**config.mk**
```make
export PLATFORM = ihp-sg13g2
export DESIGN_NAME = fir_seq_ctrl
export DESIGN_NICKNAME = d
export VERILOG_FILES = /design/src/rtl/fir_seq_ctrl.sv
export SDC_FILE = /design/constraint.sdc
export NUM_CORES = 1
export LEC_CHECK = 0
export ABC_AREA = 1
export BUFFER_PORTS_ARGS = -buffer_cell sg13g2_buf_2
export CORE_UTILIZATION = 52
export CTS_CLUSTER_SIZE = 5
export DETAILED_ROUTE_END_ITERATION = 12
export PLACE_DENSITY = 0.78
export SYNTH_ARGS = -nofsm -noshare
export SYNTH_HDL_FRONTEND = slang
export SYNTH_SLANG_ARGS = --single-unit
```
**constraint.sdc**
```tcl
create_clock -name clk -period 1.2 [get_ports clk]
set_input_delay 0.06 -clock clk [delete_from_list [all_inputs] [get_ports clk]]
set_output_delay 0.06 -clock clk [all_outputs]
set_load 0.1 [all_outputs]
```
**src/rtl/fir_seq_ctrl.sv**
```systemverilog
// Sequencer for the 15-tap FIR: divider-based sample strobe, bank select with flush/warm-up, output qualification.
// All outputs registered (one clock after the deciding edge); no backpressure, i_run=0 stops everything next clock.
module fir_seq_ctrl #(
    parameter int DIV_W      = 16,
    parameter int TAPS       = 15,
    parameter int PIPE_LAT   = 4,
    parameter int CLR_CYCLES = 4
) (
    input  logic             clk,
    input  logic             i_rst,
    input  logic             i_run,
    input  logic [DIV_W-1:0] i_div,
    input  logic [1:0]       i_bank_req,
    input  logic             i_bank_req_vld,
    output logic             o_fir_en,
    output logic             o_fir_srst,
    output logic [1:0]       o_bank_sel,
    output logic             o_out_valid,
    output logic             o_busy
);

    localparam int CLR_W = $clog2(CLR_CYCLES + 1);
    localparam int WRM_W = $clog2(TAPS);

    typedef enum logic [1:0] {S_IDLE, S_CLEAR, S_WARM, S_RUN} state_t;

    state_t              state_q, state_d;
    logic [DIV_W-1:0]    div_cnt_q, div_cnt_d;
    logic [CLR_W-1:0]    clr_cnt_q, clr_cnt_d;
    logic [WRM_W-1:0]    warm_cnt_q, warm_cnt_d;
    logic [1:0]          pend_q, pend_d;
    logic [1:0]          bank_q, bank_d;
    logic                en_q, en_d;
    logic                qual_q, qual_d;
    logic                srst_q, busy_q;
    logic [PIPE_LAT-1:0] vld_pipe_q;
    logic                flush, tick;

    always_comb begin
        state_d    = state_q;
        div_cnt_d  = div_cnt_q;
        clr_cnt_d  = clr_cnt_q;
        warm_cnt_d = warm_cnt_q;
        pend_d     = i_bank_req_vld ? i_bank_req : pend_q;
        bank_d     = bank_q;
        en_d       = 1'b0;
        qual_d     = 1'b0;
        flush      = 1'b0;
        tick       = (div_cnt_q >= i_div);

        if (!i_run) begin
            state_d = S_IDLE;
        end else begin
            case (state_q)
                S_IDLE: flush = 1'b1;
                S_CLEAR: begin
                    // Any request while clearing restarts the clear from scratch.
                    if (i_bank_req_vld)
                        flush = 1'b1;
                    else if (clr_cnt_q == CLR_W'(CLR_CYCLES - 1))
                        state_d = S_WARM;
                    else
                        clr_cnt_d = clr_cnt_q + CLR_W'(1);
                end
                default: begin
                    if (i_bank_req_vld && (i_bank_req != bank_q)) begin
                        flush = 1'b1;
                    end else begin
                        en_d      = tick;
                        qual_d    = tick && (state_q == S_RUN);
                        div_cnt_d = tick ? '0 : div_cnt_q + DIV_W'(1);
                        if (tick && (state_q == S_WARM)) begin
                            if (warm_cnt_q == WRM_W'(TAPS - 2))
                                state_d = S_RUN;
                            else
                                warm_cnt_d = warm_cnt_q + WRM_W'(1);
                        end
                    end
                end
            endcase
        end

        if (flush) begin
            state_d   = S_CLEAR;
            clr_cnt_d = '0;
            bank_d    = pend_d;
        end
        if (flush || (state_d == S_IDLE)) begin
            div_cnt_d  = '0;
            warm_cnt_d = '0;
        end
    end

    always_ff @(posedge clk or posedge i_rst) begin
        if (i_rst) begin
            state_q    <= S_IDLE;
            div_cnt_q  <= '0;
            clr_cnt_q  <= '0;
            warm_cnt_q <= '0;
            pend_q     <= 2'b00;
            bank_q     <= 2'b00;
            en_q       <= 1'b0;
            qual_q     <= 1'b0;
            srst_q     <= 1'b0;
            busy_q     <= 1'b0;
            vld_pipe_q <= '0;
        end else begin
            state_q    <= state_d;
            div_cnt_q  <= div_cnt_d;
            clr_cnt_q  <= clr_cnt_d;
            warm_cnt_q <= warm_cnt_d;
            pend_q     <= pend_d;
            bank_q     <= bank_d;
            en_q       <= en_d;
            qual_q     <= qual_d;
            srst_q     <= (state_d == S_CLEAR);
            busy_q     <= (state_d == S_CLEAR) || (state_d == S_WARM);
            // Flushing or stopping squashes outputs still in flight from the old bank.
            if (flush || (state_d == S_IDLE))
                vld_pipe_q <= '0;
            else
                vld_pipe_q <= PIPE_LAT'({vld_pipe_q, qual_q});
        end
    end

    assign o_fir_en    = en_q;
    assign o_fir_srst  = srst_q;
    assign o_bank_sel  = bank_q;
    assign o_out_valid = vld_pipe_q[PIPE_LAT-1];
    assign o_busy      = busy_q;

endmodule

```
==> results of run 1 <==
==> power breakdown <==
group / internal [mW] / switching, mW
sequential: 1.71 / 0.0122
combinational: 0.0866 / 0.161
clock: 0.319 / 0.288
total: 2.11 / 0.461
==> layer usage <==
metal / vias to the layer above / wire (um) / share of wire [%] / track usage, %
Metal4: 0 / 215 / 3.2 / 0.342
Metal2: 789 / 3990 / 60 / 19.1
Metal5: - / 0 / 0 / 0
Metal1: 1013 / - / - / -
Metal3: 30 / 2500 / 37 / 9.45
==> cell usage in the layout (no fill, tap or decap) <==
cell type   n
a21o_1      1
a21oi_1     5
a21oi_2     2
a221oi_1    2
a22oi_1     7
and2_1      2
and3_1      1
buf_1      65
buf_2      27
buf_4       9
buf_8       4
dfrbpq_1   30
dfrbpq_2    7
inv_1      40
inv_2       3
inv_8       1
mux2_1      4
nand2_1    26
nand2_2    14
nand2b_1    6
nand3_1    10
nand4_1     3
nor2_1     29
nor2_2     14
nor2b_1     8
nor2b_2     2
nor3_1      4
nor3_2     15
nor4_1      1
nor4_2      1
o21ai_1     3
xnor2_1     2
xor2_1      2
==> timing repair <==
action                                  4_1_cts  5_1_grt
pin swaps                                     4       13
endpoints found under the setup margin       24       27
setup buffers                                16        6
gates resized for setup                      16       23
==> cell type report <==
type | count | area [um^2] | share of cell area (%)
Sequential cell | 37 | 1830 | 38.8
Multi-Input combinational cell | 164 | 1670 | 35.6
Timing Repair Buffer | 92 | 782 | 16.6
Inverter | 41 | 241 | 5.14
Clock buffer | 13 | 160 | 3.40
Clock inverter | 3 | 16.3 | 0.347
==> cell usage after synthesis <==
cell type and instances:
nor2b_2 1, dfrbpq_1 37, and3_1 1, nor2b_1 9
nor3_1 13, nand3_1 10, nor4_2 1, nor3_2 6
a21o_1 1, a21oi_1 6, mux2_1 4, xnor2_1 2
o21ai_1 3, xor2_1 2, and2_1 2, nor2_2 3
nand4_1 3, nor4_1 1, inv_2 2, a221oi_1 2
nand2b_1 6, nand2_2 6, nor2_1 40, inv_1 39
a22oi_1 7, a21oi_2 1, buf_8 1, nand2_1 34
==> cells by family (layout without fill, tap and decap cells) <==
family | after synthesis | after routing | share of synthesized area (%)
AND/OR/NAND/NOR | 136 | 136 | 33.0
XOR/XNOR | 4 | 4 | 1.62
multiplexers | 4 | 4 | 2.02
buffers and inverters | 42 | 149 | 6.97
AO/OA/AOI/OAI | 20 | 20 | 5.95
flip-flops | 37 | 37 | 50.4
==> through the flow <==
stage                     setup TNS (ns)  cell area, um^2
after floorplan                 -0.00945             3610
after global placement             -1.34             4180
after detailed placement           -2.15             4180
after CTS                          -2.46             4550
after global routing               -5.93             4700
final                              -3.16             4700
==> sequential cells by signal (all words and copies together), names as in the netlist, 2 cells and up <==
signal and flops:
warm_cnt_q 4, vld_pipe_q 4, div_cnt_q 16, pend_q 2
o_bank_sel 2, clr_cnt_q 3, state_q 2
==> path summary, 6_finish.rpt <==
path | start | endpoint | slack (ns) | cells after the start
max in group asynchronous | i_rst | clr_cnt_q[1] | 0.70 | 3
worst min-delay path | i_bank_req[1] | pend_q[1] | 0.06 | 2
worst min register to register | vld_pipe_q[0] | vld_pipe_q[1] | 0.26 | 1
min in group asynchronous | i_rst | vld_pipe_q[0] | 0.21 | 2
worst max register to register | div_cnt_q[2] | div_cnt_q[13] | -0.19 | 19
worst max-delay path | div_cnt_q[2] | div_cnt_q[13] | -0.19 | 19
==> results_dict.tcl, run 1 <==
set metrics [dict create \
    clk_path_buf_depth 2 \
    place_congestion 0.464 \
    layout.nets 367 \
    slowest_delay_ns 0.20 \
    yosysUniqueCellTypes 28 \
    p_per_area_mw_per_mm2 548 \
    num_io_pins 28 \
    final_hold_viol_count 0 \
    cp-start-kind "register" \
    nWellTaps 0 \
    synth_top_area_share_pct 50.4 \
    cpMostUsedCell "nand2_1" \
    max_freq_mhz 720 \
    dp_cells 314 \
    grt_usage_pct 6.90 \
    vias 1832 \
    path_clk_slew_ns 0.04 \
    cts_buffers 9 \
    num_rows 21 \
    ys_warn_count 1 \
    fp.dieH_um 118 \
    drv_slew 0 \
    antenna_found_initial 0 \
    setup_viol 24 \
    grt_pass1_wl_um 10900 \
    nFillCells 328 \
    cp_slowest_cell "dfrbpq_2" \
    crit_chain "buf_8, inv_8, nor2_2, nor2_2, nand2_2, nand2_1, nand2_1, nand2_1, nand2_1, nand2_1, nand2_1, nand2_1, nand2_1, nand2_2, nand2_2, nand2_2, nand2_2, buf_8, nor3_2" \
    syn_nets 265 \
    cts_tree "built" \
    drv_cap 0 \
    violations "negative setup slack" \
    drc 0 \
    die-area_mm2 0.0140 \
    syn_inst 243 \
    critPathTopFamily "simple AND/OR/NAND/NOR gates" \
    ys_seq_area_share_pct 50.4 \
    period_share_pct 116 \
    synth-seq-cells 37 \
    overflow 0 \
    ctsHtreeMaxLevel 3 \
    totalWireLength_um 6710 \
    grt_max_degree 9 \
    insertion_delay_ns 0.23 \
    rsz0062_at_grt "true" \
    synth_top_area_cell "dfrbpq_1" \
    antenna_cells 0 \
    syn_area_mm2 0.00359 \
    status "finished with violations" \
    place_ws_ns -0.138 \
    path_class "reg -> reg" \
    total_leakage_power_nw 139 \
    wl_per_cell_um 19.2 \
    drv_fanout 0 \
    crit_arrival_ns 1.49 \
    drtPass1Iterations 4 \
    cts_root_buf "buf_4" \
    start_util_pct 54.8 \
    portBuffers 27 \
    grt_pass1_vias 1903 \
    relSlewSlack_pct 90.5 \
    ctsHoldBuffers 0 \
    period_minus_slack_ns 1.39 \
    finalClockSkew_ns 0.00550 \
    coreArea_mm2 0.00655 \
    totalPowerFinal_mw 2.57 \
    instances_no_fill 350 \
    vias_per_cell 5.23 \
    setup_ws_ns -0.189 \
    final_core_util_pct 71.7 \
    tightest_slew_ns 0.238 \
    cp-end-kind "register" \
    hpwl_um 4760 \
    synthTopCellsByArea "dfrbpq_1 50%, nor2_1 8.1%, nand2_1 6.9%" \
    die_x_um 118 \
    crit_required_ns 1.30 \
    syn_to_final_growth_pct 30.7 \
    avgSynthCellArea_um2 14.8 \
    ir_drop_mv 5.28 \
    whs_ns 0.0581 \
    antenna_left 0 \
    first_iter_violations 70 \
    timing.critical_path.buf_inv 3 \
    worstPathMaxFanout 8 \
    min_path_type "in -> reg" \
    cts.sinks 37 \
    drive_gt1_share_pct 28.3 \
]
(Power assumes the default switching activity.)
==> run 2, diff against run 1 <==
--- a/config.mk
+++ b/config.mk
@@ -11,6 +11,7 @@
 export CTS_CLUSTER_SIZE = 5
 export DETAILED_ROUTE_END_ITERATION = 12
 export PLACE_DENSITY = 0.78
+export SETUP_SLACK_MARGIN = 0.05
 export SYNTH_ARGS = -nofsm -noshare
 export SYNTH_HDL_FRONTEND = slang
 export SYNTH_SLANG_ARGS = --single-unit
==> run 2 against run 1 <==
Against the previous run:
- flip-flop and latch count is the same
- total power rose by 0.63%
- non-clock buffer count decreased by 4
- maximum frequency is 4.9% higher
- critical endpoint is now div_cnt_q[12]
- worst hold slack gained 0.0028 ns
- utilization rose by 0.11 points
- critical path depth decreased by 6
- sequential share of layout area shrank 0.060 points
- the run still ends with negative setup slack unresolved
- combinational power grew 6%
- largest cell class unchanged
- clock skew grew 0.00090 ns
==> results_dict.tcl, run 2 (synthesis results as in run 1) <==
set metrics [dict create \
    wl_per_cell_um 18.8 \
    timing.rr.start "div_cnt_q[0]" \
    syn_to_final_growth_pct 30.9 \
    ctsHoldBuffers 0 \
    worstHoldStart "i_bank_req[0]" \
    setup_viol 24 \
    metal4_length_um 261 \
    swShare_pct 18.1 \
    comb_power_share_pct 10.1 \
    drv_fanout 0 \
    instances_no_fill 346 \
    regArea_mm2 0.00183 \
    p_per_area_mw_per_mm2 550 \
    p_int_mw 2.12 \
    drive_gt1_share_pct 32.4 \
    drtPass1Iterations 4 \
    grt_pass1_wl_um 10500 \
    min_path_type "in -> reg" \
    cp-start-kind "register" \
    r2r_cells 13 \
    setup_tns_ns -1.93 \
    dp_cells 315 \
    worstPathMaxFanout 3 \
    period_minus_slack_ns 1.32 \
    num_io_pins 28 \
    final_hold_viol_count 0 \
    placed_area_mm2 0.00420 \
    start_util_pct 54.8 \
    coreArea_mm2 0.00655 \
    final_common_cell "buf_1" \
    portBuffers 27 \
    antenna_found_initial 0 \
    cts_root_buf "buf_4" \
    finalInstanceArea_mm2 0.00471 \
    whs_endpoint "pend_q[0]" \
    power.switching_mw 0.469 \
    num_rows 21 \
    totalPowerFinal_mw 2.59 \
    ctsHtreeMaxLevel 3 \
    cts_buffers 9 \
    drv_cap 0 \
    whs_ns 0.0609 \
    rsz0062_at_grt "true" \
    final_cell_mix "59 x buf_1, 38 x inv_1, 33 x nor2_1" \
    cts_tree "built" \
    overflow 0 \
    place_ws_ns -0.128 \
    violations "negative setup slack" \
    die_x_um 118 \
    whs_path_depth 2 \
    cts.sinks 37 \
    status "finished with violations" \
    cp-end-kind "register" \
    vias 1842 \
    path_class "reg -> reg" \
    place_congestion 0.467 \
    ir_drop_mv 7.71 \
    crit_required_ns 1.32 \
    first_iter_violations 78 \
    setup_ws_ns -0.123 \
    die-area_mm2 0.0140 \
    fp.dieH_um 118 \
    grt_max_degree 9 \
    drv_slew 0 \
    finalClockSkew_ns 0.00640 \
    period_share_pct 110 \
    layout.nets 363 \
    regToRegEndpoint "div_cnt_q[12]" \
    vias_per_cell 5.32 \
    grt_pass1_vias 1828 \
    path_clk_slew_ns 0.04 \
    totalWireLength_um 6520 \
    antenna_left 0 \
    clk_path_buf_depth 2 \
    relSlewSlack_pct 89.7 \
    max_freq_mhz 756 \
    largest_register "div_cnt_q" \
    wl_metal3_um 2510 \
    crit_arrival_ns 1.44 \
    final_core_util_pct 71.8 \
    hpwl_um 4750 \
    nWellTaps 0 \
    p_seq_share_pct 66.4 \
    tightest_slew_ns 0.259 \
    total_leakage_power_nw 142 \
    antenna_cells 0 \
    multi_input_area_mm2 0.00171 \
    largest_register_ffs 16 \
    reg_top3 "div_cnt_q (16), vld_pipe_q (4), warm_cnt_q (4)" \
    drc 0 \
    nFillCells 315 \
    p_clk_share_pct 23.5 \
    reg2reg_setup_slack_ns -0.12 \
    wl_metal2_um 3750 \
    grt_usage_pct 6.70 \
    insertion_delay_ns 0.23 \
]
run 2: cell types whose count changed in the layout (fill, tap and decap cells not counted), moves of 4 or more:
cell / before / now
nand2_1: 26 / 14
buf_1: 65 / 59
nand2_2: 14 / 26
nor2_1: 29 / 33
nor2_2: 14 / 10
run 2: worst max-delay path: stages, from the launching register on:
cell and delay (ns):
dfrbpq_2 0.19, nand3_1 0.10, nor3_2 0.12, nand3_1 0.10
buf_1 0.09, nor2_2 0.06, nand2_2 0.06, nor2_2 0.08
nand2_2 0.07, nor2_2 0.09, nand2_2 0.07, nor2b_2 0.07
buf_1 0.09, nor3_2 0.04
run 2: worst max-delay path by stage:
| stage | from | cells after the start | endpoint | slack [ns] |
|---|---|---|---|---|
| floorplan | div_cnt_q[2] | 10 | div_cnt_q[15] | -0.009 |
| global placement | div_cnt_q[1] | 18 | div_cnt_q[14] | -0.11 |
| detailed placement | div_cnt_q[2] | 18 | div_cnt_q[14] | -0.13 |
| CTS | div_cnt_q[2] | 13 | div_cnt_q[13] | -0.11 |
| global route | div_cnt_q[0] | 13 | div_cnt_q[12] | -0.25 |
| finish | div_cnt_q[0] | 13 | div_cnt_q[12] | -0.12 |
run 2: power by group through the flow:
stage / registers, mW / clock network, mW / logic, mW
floorplan: 1.80 / 0 / 0.0877
global placement: 1.74 / 0 / 0.231
detailed placement: 1.74 / 0 / 0.235
CTS: 1.72 / 0.620 / 0.241
global route: 1.72 / 0.677 / 0.282
finish: 1.72 / 0.608 / 0.262
run 2: per-layer routing:
metal   vias up  share of wire [%]  global-route usage, %
Metal1     1006                  -                      -
Metal2      785                 57                   18.5
Metal3       51                 38                   9.53
Metal4        0                4.0                      0
Metal5        -                  0                      0
run 2: layout make-up:
| type | count | share of cell area [%] |
|---|---|---|
| clock buffer | 13 | 3.39 |
| clock inverter | 3 | 0.347 |
| inverter | 41 | 5.05 |
| multi-input combinational | 164 | 36.4 |
| sequential | 37 | 38.8 |
| timing repair buffer | 88 | 16.1 |
run 2: timing repair:
action / CTS / global route
resized for setup: 20 / 28
pin swaps: 5 / 13
setup buffers: 8 / 9
endpoints found under the setup margin: 26 / 31
cloned: 0 / 0
